This design was run with modified .lib files in place of the original ASAP7 PDK's. Gate delays, capacitances and power were changed (see the excerpt below), so these are not the results of the original ASAP7. The PDK's .lef, .gds and wire RC files are unchanged.

==> src/rtl/control_sequencer.sv <==
// Hardwired Moore control unit for a single-bus SRC-style CPU: fetch T0-T3, opcode-driven execute T4-T8, HALT.
// Optional feature: define CTRL_BRL_EN to support brl (opcode 9); otherwise opcode 9 is flagged illegal.
module control_sequencer (
    input  logic       clk,
    input  logic       rst,
    input  logic [4:0] opcode,
    input  logic       mem_done,
    input  logic       cond,
    output logic       pc_out,
    output logic       pc_in,
    output logic       ma_in,
    output logic       md_in,
    output logic       md_out,
    output logic       md_rd,
    output logic       md_wr,
    output logic       ir_in,
    output logic       c1_out,
    output logic       c2_out,
    output logic       gra,
    output logic       grb,
    output logic       grc,
    output logic       r_in,
    output logic       r_out,
    output logic       ba_out,
    output logic       a_in,
    output logic       c_in,
    output logic       c_out,
    output logic       inc4,
    output logic       con_in,
    output logic [2:0] alu_op,
    output logic       halted,
    output logic       illegal
);

    typedef enum logic [3:0] {
        S_T0, S_T1, S_T2, S_T3, S_T4, S_T5, S_T6, S_T7, S_T8, S_HALT
    } state_t;

    typedef enum logic [3:0] {
        C_NOP, C_ALU, C_ALUI, C_LA, C_LAR, C_LD, C_ST, C_BR, C_BRL, C_STOP, C_ILL
    } cls_t;

    localparam logic [2:0] ALU_ADD = 3'd1;
    localparam logic [2:0] ALU_SUB = 3'd2;
    localparam logic [2:0] ALU_AND = 3'd3;
    localparam logic [2:0] ALU_OR  = 3'd4;

    state_t     r_state;
    cls_t       r_cls;
    logic [2:0] r_alu_op;
    state_t     w_next_state;
    cls_t       w_dec_cls;
    logic [2:0] w_dec_alu;
    cls_t       w_cls;
    logic [2:0] w_alu;

    always_comb begin
        w_dec_cls = C_ILL;
        w_dec_alu = 3'd0;
        case (opcode)
            5'd0:  w_dec_cls = C_NOP;
            5'd1:  begin w_dec_cls = C_LD;   w_dec_alu = ALU_ADD; end
            5'd3:  begin w_dec_cls = C_ST;   w_dec_alu = ALU_ADD; end
            5'd5:  begin w_dec_cls = C_LA;   w_dec_alu = ALU_ADD; end
            5'd6:  begin w_dec_cls = C_LAR;  w_dec_alu = ALU_ADD; end
            5'd8:  w_dec_cls = C_BR;
`ifdef CTRL_BRL_EN
            5'd9:  w_dec_cls = C_BRL;
`endif
            5'd12: begin w_dec_cls = C_ALU;  w_dec_alu = ALU_ADD; end
            5'd13: begin w_dec_cls = C_ALUI; w_dec_alu = ALU_ADD; end
            5'd14: begin w_dec_cls = C_ALU;  w_dec_alu = ALU_SUB; end
            5'd20: begin w_dec_cls = C_ALU;  w_dec_alu = ALU_AND; end
            5'd21: begin w_dec_cls = C_ALUI; w_dec_alu = ALU_AND; end
            5'd22: begin w_dec_cls = C_ALU;  w_dec_alu = ALU_OR;  end
            5'd23: begin w_dec_cls = C_ALUI; w_dec_alu = ALU_OR;  end
            5'd31: w_dec_cls = C_STOP;
            default: w_dec_cls = C_ILL;
        endcase
    end

    // The IR opcode only becomes valid in T4, so T4 decodes it live; later steps use the copy latched at T4.
    assign w_cls = (r_state == S_T4) ? w_dec_cls : r_cls;
    assign w_alu = (r_state == S_T4) ? w_dec_alu : r_alu_op;

    always_comb begin
        w_next_state = r_state;
        case (r_state)
            S_T0: w_next_state = S_T1;
            S_T1: w_next_state = S_T2;
            S_T2: w_next_state = mem_done ? S_T3 : S_T2;
            S_T3: w_next_state = S_T4;
            S_T4: begin
                case (w_cls)
                    C_NOP, C_ILL: w_next_state = S_T0;
                    C_STOP:       w_next_state = S_HALT;
                    default:      w_next_state = S_T5;
                endcase
            end
            S_T5: w_next_state = (w_cls == C_BR) ? S_T0 : S_T6;
            S_T6: w_next_state = (w_cls == C_LD || w_cls == C_ST) ? S_T7 : S_T0;
            S_T7: w_next_state = (w_cls == C_ST || mem_done) ? S_T8 : S_T7;
            S_T8: w_next_state = (w_cls == C_LD || mem_done) ? S_T0 : S_T8;
            S_HALT: w_next_state = S_HALT;
            default: w_next_state = S_T0;
        endcase
    end

    // NOTE: state registers use non-blocking assignments so every flop samples the pre-edge values.
    always_ff @(posedge clk) begin
        if (rst) begin
            r_state  <= S_T0;
            r_cls    <= C_NOP;
            r_alu_op <= 3'd0;
        end else begin
            r_state <= w_next_state;
            if (r_state == S_T4) begin
                r_cls    <= w_dec_cls;
                r_alu_op <= w_dec_alu;
            end
        end
    end

    // NOTE: every output gets a default before the case so no path leaves a latch behind.
    always_comb begin
        {pc_out, pc_in, ma_in, md_in, md_out, md_rd, md_wr}  = '0;
        {ir_in, c1_out, c2_out, gra, grb, grc, r_in, r_out}  = '0;
        {ba_out, a_in, c_in, c_out, inc4, con_in}            = '0;
        {halted, illegal}                                    = '0;
        alu_op = 3'd0;
        case (r_state)
            S_T0: {pc_out, ma_in, inc4, c_in} = 4'b1111;
            S_T1: {c_out, pc_in, md_rd} = 3'b111;
            S_T2: md_rd = 1'b1;
            S_T3: {md_out, ir_in} = 2'b11;
            S_T4: begin
                case (w_cls)
                    C_ALU, C_ALUI:      {grb, r_out, a_in} = 3'b111;
                    C_LA, C_LD, C_ST:   {grb, ba_out, a_in} = 3'b111;
                    C_LAR:              {pc_out, a_in} = 2'b11;
                    C_BR, C_BRL:        {grc, r_out, con_in} = 3'b111;
                    C_ILL:              illegal = 1'b1;
                    default: ;
                endcase
            end
            S_T5: begin
                case (w_cls)
                    C_ALU:  begin {grc, r_out, c_in} = 3'b111; alu_op = w_alu; end
                    C_ALUI, C_LA, C_LD, C_ST: begin {c2_out, c_in} = 2'b11; alu_op = w_alu; end
                    C_LAR:  begin {c1_out, c_in} = 2'b11; alu_op = w_alu; end
                    C_BR:   begin {grb, r_out} = 2'b11; pc_in = cond; end
                    C_BRL:  {pc_out, gra, r_in} = 3'b111;
                    default: ;
                endcase
            end
            S_T6: begin
                case (w_cls)
                    C_ALU, C_ALUI, C_LA, C_LAR: {c_out, gra, r_in} = 3'b111;
                    C_LD, C_ST:                 {c_out, ma_in} = 2'b11;
                    C_BRL:  begin {grb, r_out} = 2'b11; pc_in = cond; end
                    default: ;
                endcase
            end
            S_T7: begin
                if (w_cls == C_LD) md_rd = 1'b1;
                else               {gra, r_out, md_in} = 3'b111;
            end
            S_T8: begin
                if (w_cls == C_LD) {md_out, gra, r_in} = 3'b111;
                else               md_wr = 1'b1;
            end
            S_HALT: halted = 1'b1;
            default: ;
        endcase
    end

endmodule

==> config.mk <==
export PLATFORM = asap7
export DESIGN_NAME = control_sequencer
export DESIGN_NICKNAME = d
export VERILOG_FILES = /design/src/rtl/control_sequencer.sv
export SDC_FILE = /design/constraint.sdc
export NUM_CORES = 1
export LEC_CHECK = 0
export BUFFER_PORTS_ARGS = -buffer_cell BUFx4_ASAP7_75t_R
export CAP_MARGIN = 20
export CORE_ASPECT_RATIO = 0.6
export CORE_MARGIN = 1.2
export CORE_UTILIZATION = 48
export CORNER = TC
export DETAILED_ROUTE_END_ITERATION = 10
export PLACE_DENSITY = 0.79
export SETUP_SLACK_MARGIN = 10.0
export SLEW_MARGIN = 0
export SYNTH_ARGS = -nofsm -noshare
export SYNTH_HDL_FRONTEND = slang
export SYNTH_SLANG_ARGS = --single-unit
export TC_NLDM_LIB_FILES = /design/modified/asap7sc7p5t_AO_RVT_TT_nldm_211120.lib /design/modified/asap7sc7p5t_INVBUF_RVT_TT_nldm_220122.lib /design/modified/asap7sc7p5t_OA_RVT_TT_nldm_211120.lib /design/modified/asap7sc7p5t_SIMPLE_RVT_TT_nldm_211120.lib /design/modified/asap7sc7p5t_SEQ_RVT_TT_nldm_220123.lib
==> constraint.sdc <==
# times in ps, capacitances in fF
create_clock -name clk -period 650 [get_ports clk]
set_input_delay 0 -clock clk [delete_from_list [all_inputs] [get_ports clk]]
set_output_delay 0 -clock clk [all_outputs]
set_load 3 [all_outputs]
==> asap7_excerpts/config.mk <==
# Some lines of asap7/config.mk
# A value set with ?= is a default, which the design's own settings replace.
export DONT_USE_CELLS          = *x1p*_ASAP7* *xp*_ASAP7*
export DONT_USE_CELLS          += SDF* ICG*
export IO_PLACER_H             ?= M4
export IO_PLACER_V             ?= M5
export PLACE_DENSITY ?= 0.60
export MIN_ROUTING_LAYER       ?= M2
export MIN_CLK_ROUTING_LAYER   ?= M4
export MAX_ROUTING_LAYER       ?= M7
==> asap7_excerpts/tech.lef <==
# Some lines of asap7/lef/asap7_tech_1x_201209.lef
LAYER M1
  TYPE ROUTING ;
  DIRECTION VERTICAL ;
  PITCH 0.036 ;
  WIDTH 0.018 ;
END M1
LAYER M2
  TYPE ROUTING ;
  DIRECTION HORIZONTAL ;
  WIDTH 0.018 ;
  PITCH 0.045 0.036 ;
END M2
LAYER M3
  TYPE ROUTING ;
  DIRECTION VERTICAL ;
  PITCH 0.036 ;
  WIDTH 0.018 ;
END M3
LAYER M4
  TYPE ROUTING ;
  DIRECTION HORIZONTAL ;
  PITCH 0.048 ;
  WIDTH 0.024 ;
END M4
LAYER M5
  TYPE ROUTING ;
  DIRECTION VERTICAL ;
  PITCH 0.048 ;
  WIDTH 0.024 ;
END M5
LAYER M6
  TYPE ROUTING ;
  DIRECTION HORIZONTAL ;
  PITCH 0.064 ;
  WIDTH 0.032 ;
END M6
LAYER M7
  TYPE ROUTING ;
  DIRECTION VERTICAL ;
  PITCH 0.064 ;
  WIDTH 0.032 ;
  TYPE ROUTING ;
  DIRECTION VERTICAL ;
END M7
# Some lines of asap7/lef/asap7sc7p5t_28_R_1x_220121a.lef
SITE asap7sc7p5t
  CLASS CORE ;
  SIZE 0.054 BY 0.270 ;
END asap7sc7p5t
==> asap7_excerpts/setRC.tcl <==
# Some lines of asap7/setRC.tcl
# kohm/um and fF/um, for estimates until the routed wires are extracted.
set_layer_rc -layer M2 -resistance 4.62311E-02 -capacitance 1.84542E-01
set_layer_rc -layer M3 -resistance 3.63251E-02 -capacitance 1.53955E-01
set_layer_rc -layer M4 -resistance 2.03083E-02 -capacitance 1.89434E-01
set_layer_rc -layer M5 -resistance 1.93005E-02 -capacitance 1.71593E-01
set_layer_rc -layer M6 -resistance 1.18619E-02 -capacitance 1.76146E-01
set_layer_rc -layer M7 -resistance 1.25311E-02 -capacitance 1.47030E-01
set_wire_rc -signal -resistance 3.23151E-02 -capacitance 1.73323E-01
set_wire_rc -clock -resistance 5.13971E-02 -capacitance 1.44549E-01
==> asap7_excerpts/modified/cells.lib <==
/* modified .lib: these are not the original PDK's values */
/* Excerpt of the modified library that the flow read. It holds, for a selection of cell families,
   the type with the most instances after synthesis. It also covers part of the worst setup path
   after synthesis. Some of that path's arcs have their delay table, with only the index points near
   the path's slews and loads. Where several tables fit an arc's edges, the slowest sets its delay;
   tables that set no delay on this path are left out. Further tables are examples, with their first
   few index points only. All files have the units and conditions of the first. Other cells,
   attributes and tables are omitted. */
/* /design/modified/asap7sc7p5t_AO_RVT_TT_nldm_211120.lib (modified) */
library (asap7sc7p5t_AO_RVT_TT_nldm_211120) {
  delay_model : table_lookup;
  capacitive_load_unit (1,ff);
  leakage_power_unit : "1pW";
  time_unit : "1ps";
  voltage_unit : "1V";
  nom_voltage : 0.7;
  lu_table_template (delay_template_7x7_x1) {
    variable_1 : input_net_transition;
    variable_2 : total_output_net_capacitance;
  }
  power_lut_template (power_template_7x7_x1) {
    variable_1 : input_transition_time;
    variable_2 : total_output_net_capacitance;
  }
  cell (AO21x1_ASAP7_75t_R) {
    area : 0.08748;
    leakage_power () {
      value : 280.279;
    }
    pin (Y) {
      direction : output;
      function : "(A1 * A2) + (B)";
      internal_power () {
        related_pin : "B";
        when : "(!A1 * !A2)";
        rise_power (power_template_7x7_x1) {
          index_1 ("5, 10");
          index_2 ("0.72, 1.44");
          values ( \
            "0.0636754, 0.0662294", \
            "0.0610546, 0.0634643" \
          );
        }
      }
    }
    pin (A1) {
      direction : input;
      capacitance : 0.606067;
    }
    pin (A2) {
      direction : input;
      capacitance : 0.621322;
    }
    pin (B) {
      direction : input;
      capacitance : 0.622103;
    }
  }
  cell (AO32x1_ASAP7_75t_R) {
    area : 0.11664;
    pin (Y) {
      direction : output;
      function : "(A1 * A2 * A3) + (B1 * B2)";
      timing () {
        related_pin : "B1";
        timing_sense : positive_unate;
        timing_type : combinational;
        when : "(A1 * A2 * !A3 * B2)";
        cell_fall (delay_template_7x7_x1) {
          index_1 ("10, 20");
          index_2 ("0.72, 1.44, 2.88");
          values ( \
            "23.9327, 26.7906, 31.3448", \
            "26.295, 29.0794, 33.7151" \
          );
        }
      }
    }
    pin (A1) {
      direction : input;
      capacitance : 0.547615;
    }
    pin (A2) {
      direction : input;
      capacitance : 0.45439;
    }
    pin (A3) {
      direction : input;
      capacitance : 0.507206;
    }
    pin (B1) {
      direction : input;
      capacitance : 0.482926;
    }
    pin (B2) {
      direction : input;
      capacitance : 0.437235;
    }
  }
}
/* /design/modified/asap7sc7p5t_INVBUF_RVT_TT_nldm_220122.lib (modified) */
library (asap7sc7p5t_INVBUF_RVT_TT_nldm_211120) {
  lu_table_template (delay_template_7x7_x1) {
    variable_1 : input_net_transition;
    variable_2 : total_output_net_capacitance;
  }
  cell (BUFx2_ASAP7_75t_R) {
    area : 0.0729;
    leakage_power () {
      value : 251.024;
    }
    pin (Y) {
      direction : output;
      function : "A";
    }
    pin (A) {
      direction : input;
      capacitance : 0.609078;
    }
  }
  cell (BUFx3_ASAP7_75t_R) {
    area : 0.08748;
    pin (Y) {
      direction : output;
      function : "A";
      timing () {
        related_pin : "A";
        timing_sense : positive_unate;
        timing_type : combinational;
        cell_fall (delay_template_7x7_x1) {
          index_1 ("5, 10, 20");
          index_2 ("2.88, 5.76");
          values ( \
            "15.282, 18.3266", \
            "16.6588, 19.7021", \
            "19.6315, 22.658" \
          );
        }
      }
    }
    pin (A) {
      direction : input;
      capacitance : 0.717733;
    }
  }
  cell (INVx1_ASAP7_75t_R) {
    area : 0.04374;
    leakage_power () {
      value : 108.968;
    }
    pin (Y) {
      direction : output;
      function : "!A";
      timing () {
        related_pin : "A";
        timing_sense : negative_unate;
        timing_type : combinational;
        cell_rise (delay_template_7x7_x1) {
          index_1 ("5, 10");
          index_2 ("0.72, 1.44, 2.88");
          values ( \
            "5.11129, 7.28253, 11.5259", \
            "6.43753, 8.59577, 12.8115" \
          );
        }
      }
    }
    pin (A) {
      direction : input;
      capacitance : 0.619928;
    }
  }
}
/* /design/modified/asap7sc7p5t_OA_RVT_TT_nldm_211120.lib (modified) */
library (asap7sc7p5t_OA_RVT_TT_nldm_211120) {
  lu_table_template (delay_template_7x7_x1) {
    variable_1 : input_net_transition;
    variable_2 : total_output_net_capacitance;
  }
  cell (OA21x2_ASAP7_75t_R) {
    area : 0.10206;
    leakage_power () {
      value : 368.092;
    }
    pin (Y) {
      direction : output;
      function : "(A1 * B) + (A2 * B)";
    }
    pin (A1) {
      direction : input;
      capacitance : 0.637887;
    }
    pin (A2) {
      direction : input;
      capacitance : 0.672625;
    }
    pin (B) {
      direction : input;
      capacitance : 0.658552;
    }
  }
  cell (OA31x2_ASAP7_75t_R) {
    area : 0.2187;
    pin (Y) {
      direction : output;
      function : "(A1 * B1) + (A2 * B1) + (A3 * B1)";
      timing () {
        related_pin : "B1";
        timing_sense : positive_unate;
        timing_type : combinational;
        when : "(A1 * !A2 * !A3)";
        cell_rise (delay_template_7x7_x1) {
          index_1 ("20, 40");
          index_2 ("1.44, 2.88, 5.76");
          values ( \
            "27.5258, 31.0246, 36.901", \
            "31.5346, 35.0497, 40.9059" \
          );
        }
      }
    }
    pin (A1) {
      direction : input;
      capacitance : 1.01402;
    }
    pin (A2) {
      direction : input;
      capacitance : 1.01926;
    }
    pin (A3) {
      direction : input;
      capacitance : 1.22319;
    }
    pin (B1) {
      direction : input;
      capacitance : 0.57707;
    }
  }
}
/* /design/modified/asap7sc7p5t_SIMPLE_RVT_TT_nldm_211120.lib (modified) */
library (asap7sc7p5t_SIMPLE_RVT_TT_nldm_211120) {
  lu_table_template (delay_template_7x7_x1) {
    variable_1 : input_net_transition;
    variable_2 : total_output_net_capacitance;
  }
  power_lut_template (power_template_7x7_x1) {
    variable_1 : input_transition_time;
    variable_2 : total_output_net_capacitance;
  }
  cell (AND2x2_ASAP7_75t_R) {
    area : 0.08748;
    leakage_power () {
      value : 329.529;
    }
    pin (Y) {
      direction : output;
      function : "(A * B)";
    }
    pin (A) {
      direction : input;
      capacitance : 0.63799;
    }
    pin (B) {
      direction : input;
      capacitance : 0.694745;
    }
  }
  cell (AND3x2_ASAP7_75t_R) {
    area : 0.10206;
    pin (Y) {
      direction : output;
      function : "(A * B * C)";
      timing () {
        related_pin : "B";
        timing_sense : positive_unate;
        timing_type : combinational;
        cell_fall (delay_template_7x7_x1) {
          index_1 ("5, 10, 20");
          index_2 ("1.44, 2.88, 5.76");
          values ( \
            "15.5989, 18.3005, 23.0003", \
            "17.3392, 19.9412, 24.6478", \
            "20.636, 23.3157, 28.0324" \
          );
        }
      }
    }
    pin (A) {
      direction : input;
      capacitance : 0.779405;
    }
    pin (B) {
      direction : input;
      capacitance : 0.727063;
    }
    pin (C) {
      direction : input;
      capacitance : 0.77103;
    }
  }
  cell (NAND2x1_ASAP7_75t_R) {
    area : 0.08748;
    leakage_power () {
      value : 114.044;
    }
    pin (Y) {
      direction : output;
      function : "(!A) + (!B)";
    }
    pin (A) {
      direction : input;
      capacitance : 1.39616;
    }
    pin (B) {
      direction : input;
      capacitance : 1.39637;
    }
  }
  cell (NAND2x2_ASAP7_75t_R) {
    area : 0.1458;
    pin (Y) {
      direction : output;
      function : "(!A) + (!B)";
      timing () {
        related_pin : "B";
        timing_sense : negative_unate;
        timing_type : combinational;
        cell_fall (delay_template_7x7_x1) {
          index_1 ("10, 20, 40");
          index_2 ("2.88, 5.76");
          values ( \
            "13.4006, 18.7931", \
            "16.9915, 22.8879", \
            "21.8449, 29.8726" \
          );
        }
      }
    }
    pin (A) {
      direction : input;
      capacitance : 2.71009;
    }
    pin (B) {
      direction : input;
      capacitance : 2.87572;
    }
  }
  cell (NOR2x1_ASAP7_75t_R) {
    area : 0.08748;
    leakage_power () {
      value : 219.928;
    }
    pin (Y) {
      direction : output;
      function : "(!A * !B)";
      internal_power () {
        related_pin : "B";
        rise_power (power_template_7x7_x1) {
          index_1 ("5, 10");
          index_2 ("0.72, 1.44, 2.88");
          values ( \
            "0.134568, 0.137205, 0.1391", \
            "0.130301, 0.13436, 0.135485" \
          );
        }
      }
    }
    pin (A) {
      direction : input;
      capacitance : 1.01137;
    }
    pin (B) {
      direction : input;
      capacitance : 1.02735;
    }
  }
  cell (NOR2x2_ASAP7_75t_R) {
    area : 0.1458;
    pin (Y) {
      direction : output;
      function : "(!A * !B)";
      timing () {
        related_pin : "A";
        timing_sense : negative_unate;
        timing_type : combinational;
        cell_fall (delay_template_7x7_x1) {
          index_1 ("10, 20");
          index_2 ("1.44, 2.88, 5.76, 11.52");
          values ( \
            "9.19398, 11.3572, 15.5973, 23.9587", \
            "11.9561, 14.4549, 18.7136, 27.0304" \
          );
        }
      }
    }
    pin (A) {
      direction : input;
      capacitance : 1.9501;
    }
    pin (B) {
      direction : input;
      capacitance : 2.07134;
    }
  }
  cell (OR3x1_ASAP7_75t_R) {
    area : 0.08748;
    leakage_power () {
      value : 159.046;
    }
    pin (Y) {
      direction : output;
      function : "(A) + (B) + (C)";
      timing () {
        related_pin : "C";
        timing_sense : positive_unate;
        timing_type : combinational;
        cell_fall (delay_template_7x7_x1) {
          index_1 ("10, 20");
          index_2 ("1.44, 2.88, 5.76");
          values ( \
            "41.1652, 48.6625, 61.5932", \
            "43.7904, 51.2567, 64.2296" \
          );
        }
      }
    }
    pin (A) {
      direction : input;
      capacitance : 0.67432;
    }
    pin (B) {
      direction : input;
      capacitance : 0.630491;
    }
    pin (C) {
      direction : input;
      capacitance : 0.630817;
    }
  }
  cell (XNOR2x2_ASAP7_75t_R) {
    area : 0.16038;
    leakage_power () {
      value : 636.285;
    }
    pin (Y) {
      direction : output;
      function : "(A * B) + (!A * !B)";
      timing () {
        related_pin : "A";
        timing_sense : positive_unate;
        timing_type : combinational;
        when : "B";
        cell_rise (delay_template_7x7_x1) {
          index_1 ("5, 10, 20");
          index_2 ("1.44, 2.88");
          values ( \
            "16.0878, 18.8028", \
            "16.936, 19.6507", \
            "18.5876, 21.2933" \
          );
        }
      }
    }
    pin (A) {
      direction : input;
      capacitance : 1.03101;
    }
    pin (B) {
      direction : input;
      capacitance : 0.996769;
    }
  }
}
/* /design/modified/asap7sc7p5t_SEQ_RVT_TT_nldm_220123.lib (modified) */
library (asap7sc7p5t_SEQ_RVT_TT_nldm_220123) {
  lu_table_template (delay_template_7x7) {
    variable_1 : input_net_transition;
    variable_2 : total_output_net_capacitance;
  }
  power_lut_template (passive_power_template_7x1) {
    variable_1 : input_transition_time;
  }
  cell (DFFHQNx1_ASAP7_75t_R) {
    area : 0.2916;
    leakage_power () {
      value : 530.692;
    }
    pin (QN) {
      direction : output;
      function : "IQN";
      timing () {
        related_pin : "CLK";
        timing_sense : non_unate;
        timing_type : rising_edge;
        cell_rise (delay_template_7x7) {
          index_1 ("5, 10");
          index_2 ("0.72, 1.44");
          values ( \
            "43.6036, 48.1354", \
            "45.2085, 49.7454" \
          );
        }
      }
    }
    pin (CLK) {
      direction : input;
      capacitance : 0.579178;
      internal_power () {
        when : "(!D * !QN)";
        fall_power (passive_power_template_7x1) {
          index_1 ("5, 10");
          values ( \
            "0.441854, 0.439212" \
          );
        }
      }
    }
    pin (D) {
      direction : input;
      capacitance : 0.681763;
    }
    ff (IQN,IQNN) {
      clocked_on : "CLK";
      next_state : "!D";
    }
  }
}
The following results are with the modified .lib, not the original.
# The excerpt's cells in the synthesized netlist
# synth_cells_by_type
lib_cell	n	area_um2
NOR2x1	22	1.925
AO21x1	20	1.750
INVx1	17	0.744
AND2x2	16	1.400
OA21x2	12	1.225
BUFx2	12	0.875
DFFHQNx1	11	3.208
OR3x1	8	0.700
NAND2x1	7	0.612
XNOR2x2	4	0.642
AO32x1	4	0.467
BUFx3	3	0.262
OA31x2	2	0.437
NAND2x2	2	0.292
NOR2x2	1	0.146
AND3x2	1	0.102
types not in the excerpt (24)	66	7.815
total	208	22.599

# Slew, load and delay along the worst setup path after synthesis
# Ideal clock, no wire load.
# synth_path_start
kind	flip-flop to output port
launch_clock_arrival_ps	0.0
# synth_arcs
lib_cell	arc	edge_in_out	in_slew_ps	output_load_fF	arc_delay_ps	t_out_ps
DFFHQNx1	CLK -> QN	rise -> rise	0.0	1.37	46.1	46.1
BUFx6f	A -> Y	rise -> rise	22.4	8.22	19.9	66.0
NAND2x2	B -> Y	rise -> fall	13.4	2.93	14.7	80.7
OR3x2	C -> Y	fall -> fall	22.2	6.71	64.5	145.2
NAND2x2	B -> Y	fall -> rise	40.7	1.97	25.4	170.6
OA31x2	B1 -> Y	rise -> rise	27.1	3.59	33.9	204.5
NOR2x2	A -> Y	rise -> fall	19.9	4.00	16.1	220.6
AND3x2	B -> Y	fall -> fall	18.3	2.83	22.6	243.2
AO21x1	B -> Y	fall -> fall	12.9	1.18	20.0	263.3
AO32x1	B1 -> Y	fall -> fall	10.5	0.72	24.0	287.3
BUFx3	A -> Y	fall -> fall	9.8	3.63	17.4	304.7
OR3x1	C -> Y	fall -> fall	10.4	3.00	49.3	354.0
# synth_path_end
arrival_time_ps	354.0
required_ps	650.0
path_slack_ps	296.0

The following results are with the modified .lib, not the original.
==> reports/summary.txt <==
TritonCTS Buffers: 3
Largest family of logic cells by synthesized area: simple AND/OR/NAND/NOR gates
Synth cell count leaders: 22 x NOR2x1, 20 x AO21x1, 17 x INVx1, 16 x AND2x2, 16 x AND3x1
Worst hold margin: 7.54 ps
Max Cap Viol: 0
Outcome: complete, no violations
Largest net degree at the start of global routing: 19
DP Wirelength: 417 um
Simple-gate share of the synthesized area: 0.381
FF-to-FF Start: r_state[3]
GR Overflow Total: 0
Syn_nets: 217
WS Path Type: reg -> out
Setup Skew: 2.26 ps
Ports: 35
ANT cells: 0
Pint: 0.0434 mW
PD cells: 3340 nW/um^2
Fin Setup TNS: 0 ps
Syn Inst Count: 208
Distinct cells, synth: 40
Share of layout cells above drive strength 1: 0.424
Wirelength, routed: 526 um
HP Start: rst
Slew @ Worst Pin: 107 ps
Compound-Gate Fraction of Synth Area: 0.332
CTS Sinks: 11
Flop pwr share: 0.246
Starting Density: 0.500
Worst reg-to-reg setup slack: 188 ps
Final setup vio count: 0
Syn Area/Cell: 0.109 sq um
CP most frequent cell: AO22x1
Hold Path Sink: r_cls[1]
R2R depth: 9
P_sw: 0.0442 mW
Num rows: 19
Final #Nets: 241
Crit path max-delay family: simple AND/OR/NAND/NOR gates
Area grow syn2layout: 16.0%
Req. time, crit path: 650 ps
Worst setup EP type: output port
Clk pin slew, worst setup/hold paths: 19 ps
Crit path time final: 507 ps
Adder-cell share of the synthesized area: 0
CP max stage delay: 90 ps
Vias in the first global route: 1817
Register area share after synthesis: 0.142
Launching element type of the critical path: flip-flop
Vias per cell: 7.57
Asr flop ratio synth: 0
Crit path buf inv count: 1
Flops & latches, synth: 11
Die W: 11.3 um
Port bufs: 34
Post-route setup slack: 143 ps
DR vias: 2036
CTS tree: built
CTS root buf: BUFx2
Critical path cell sequence: NAND2x2, OR3x2, AOI211x1, AO22x1, AND2x2, AO22x1, OR5x1, AOI21x1, BUFx4
Setup crit start: r_state[3]
Fmax: 1970 MHz
Setup bufs post-CTS: 0
Post-Place Setup Slack: 185 ps
Final Total Pwr: 0.0876 mW
Dominant synthesized flop cell: DFFHQNx1
Relative slew margins: 0.665
RePlAce Congestion: 0.622
Arr. time, crit path: 507 ps
Final hold vios: 0
Worst ir drop on vdd: 1.29 mV
Longest Clk Path Bufs: 2
CP Max Fanout: 15
Count leader, synth: NOR2x1
Iter 0 DRT Violations: 55
Leak: 55.6 nW
Die area: 86.9 sq um
RR Endpoint: r_state[3]
Synthesis Warnings: 1
Slew Viols, Final: 0
Wire length per cell: 1.96 um
Yosys top cell area share: 0.142
DRC: 0
CTS H-Tree Depth: 1
Synth top area cells: DFFHQNx1 14%, NOR2x1 8.5%, AO21x1 7.7%, AND2x2 6.2%, AND3x1 6.2%
Aggregate global-route resource usage: 0.0753
Core area: 45.2 sq um
Power share of the clock group: 0.143
First-pass DRT Iterations: 3
Crit share post-route: 0.780
Post-synth top area cell: DFFHQNx1
Clock Latency Late Sink: 33 ps
RSZ-0062 raised after global routing: false
Die H: 7.72 um
Global-route wire length before repair: 865 um
Worst hold path cell count: 4
Combinational Power Share: 0.612
Antenna Nets Post-Route: 0
Xor/xnor share of the synthesized area: 0.0497
Slowest-stage cell, CP: DFFHQNx1
Synthesized cell area: 22.6 sq um
Sw Ratio: 0.504
Worst min path class: in -> reg
worst reg2reg max path: stages (launching register included):
cell and delay, ps:
DFFHQNx1 94, NAND2x2 30, OR3x2 92, AND2x2 40
AO21x2 40, OR2x2 45, OR3x1 45, AND2x2 27
AO221x1 27, OA21x2 21
registers in the layout (all words and copies together) (netlist names):
register  cells
r_cls         4
r_state       4
r_alu_op      3
power by group through the flow:
stage	registers [mW]	logic (mW)	clock network, mW
after floorplan	0.0189	0.0456	0
after global placement	0.0220	0.0528	0
after detailed placement	0.0220	0.0532	0
after CTS	0.0214	0.0535	0.0127
after global routing	0.0216	0.0562	0.0138
final	0.0215	0.0536	0.0125
worst max path at each step:
stage          depth (start not counted)  slack [ps]  endpoint
6_report                               9         143     c_out
4_1_cts                                9         146     c_out
2_1_floorplan                         11         296     r_out
3_5_place_dp                           9         185     c_out
3_3_place_gp                           9         193     c_out
5_1_grt                                9         127     c_out
final cells by class:
cell class                      count  area [sq um]
Fill cell                         235          18.9
Multi-Input combinational cell    163          17.2
Timing Repair Buffer               36          3.62
Sequential cell                    11          3.21
Tap cell                           38          1.11
Inverter                           17         0.744
Clock buffer                        4         0.292
cells by family (layout without fill, tap and decap cells):
logic type / Yosys count / count (layout)
and+or+nand+nor: 93 / 93
AOI/OAI and AO/OA: 63 / 63
buffers and inverters: 34 / 57
DFF: 11 / 11
xor gates and xnor gates: 7 / 7
repair_timing:
item,in CTS,in global routing
hold buffers,2,0
hold endpoints to repair,5,0
gates resized for setup,0,0
endpoints found under the setup margin,0,0
stage by stage:
| stage | utilization | cell area [sq um] | instances |
|---|---|---|---|
| final | 0.581 | 26.2 | 269 |
| after global routing | 0.581 | 26.2 | 269 |
| after CTS | 0.581 | 26.2 | 269 |
| after detailed placement | 0.571 | 25.8 | 263 |
| after global placement | 0.571 | 25.8 | 263 |
| after floorplan | - | 22.6 | 208 |
metal layers:
metal | wire length, um | track usage
M2 | 217 | 0.203
M3 | 205 | 0.123
M4 | 87 | 0.0276
M5 | 16 | 0.0149
M6 | 0 | 0
M7 | 0 | 0
cell usage in the layout (no fill, tap or decap), drive strengths merged:
| master | Yosys | layout |
|---|---|---|
| XOR2 | 3 | 3 |
| AND4 | 6 | 6 |
| OA211 | 2 | 2 |
| AND3 | 17 | 17 |
| OA31 | 2 | 2 |
| OAI22 | 1 | 1 |
| OR4 | 2 | 2 |
| AO222 | 1 | 1 |
| AOI22 | 1 | 1 |
| AO32 | 4 | 4 |
| NOR2 | 23 | 23 |
| XNOR2 | 4 | 4 |
| OA22 | 1 | 1 |
| DFFHQN | 11 | 11 |
| AO22 | 4 | 4 |
| OR2 | 7 | 7 |
| AO31 | 2 | 2 |
| OR5 | 3 | 3 |
| AOI211 | 1 | 1 |
| AND2 | 16 | 16 |
| AOI21 | 4 | 4 |
| OR3 | 9 | 9 |
| NOR3 | 1 | 1 |
| AO33 | 1 | 1 |
| NAND2 | 9 | 9 |
| OAI21 | 2 | 2 |
| AO211 | 1 | 1 |
| AO221 | 3 | 3 |
| BUF | 17 | 40 |
| OA21 | 12 | 12 |
| AO21 | 21 | 21 |
| INV | 17 | 17 |
Note: power is estimated with default switching activity, not from simulation.
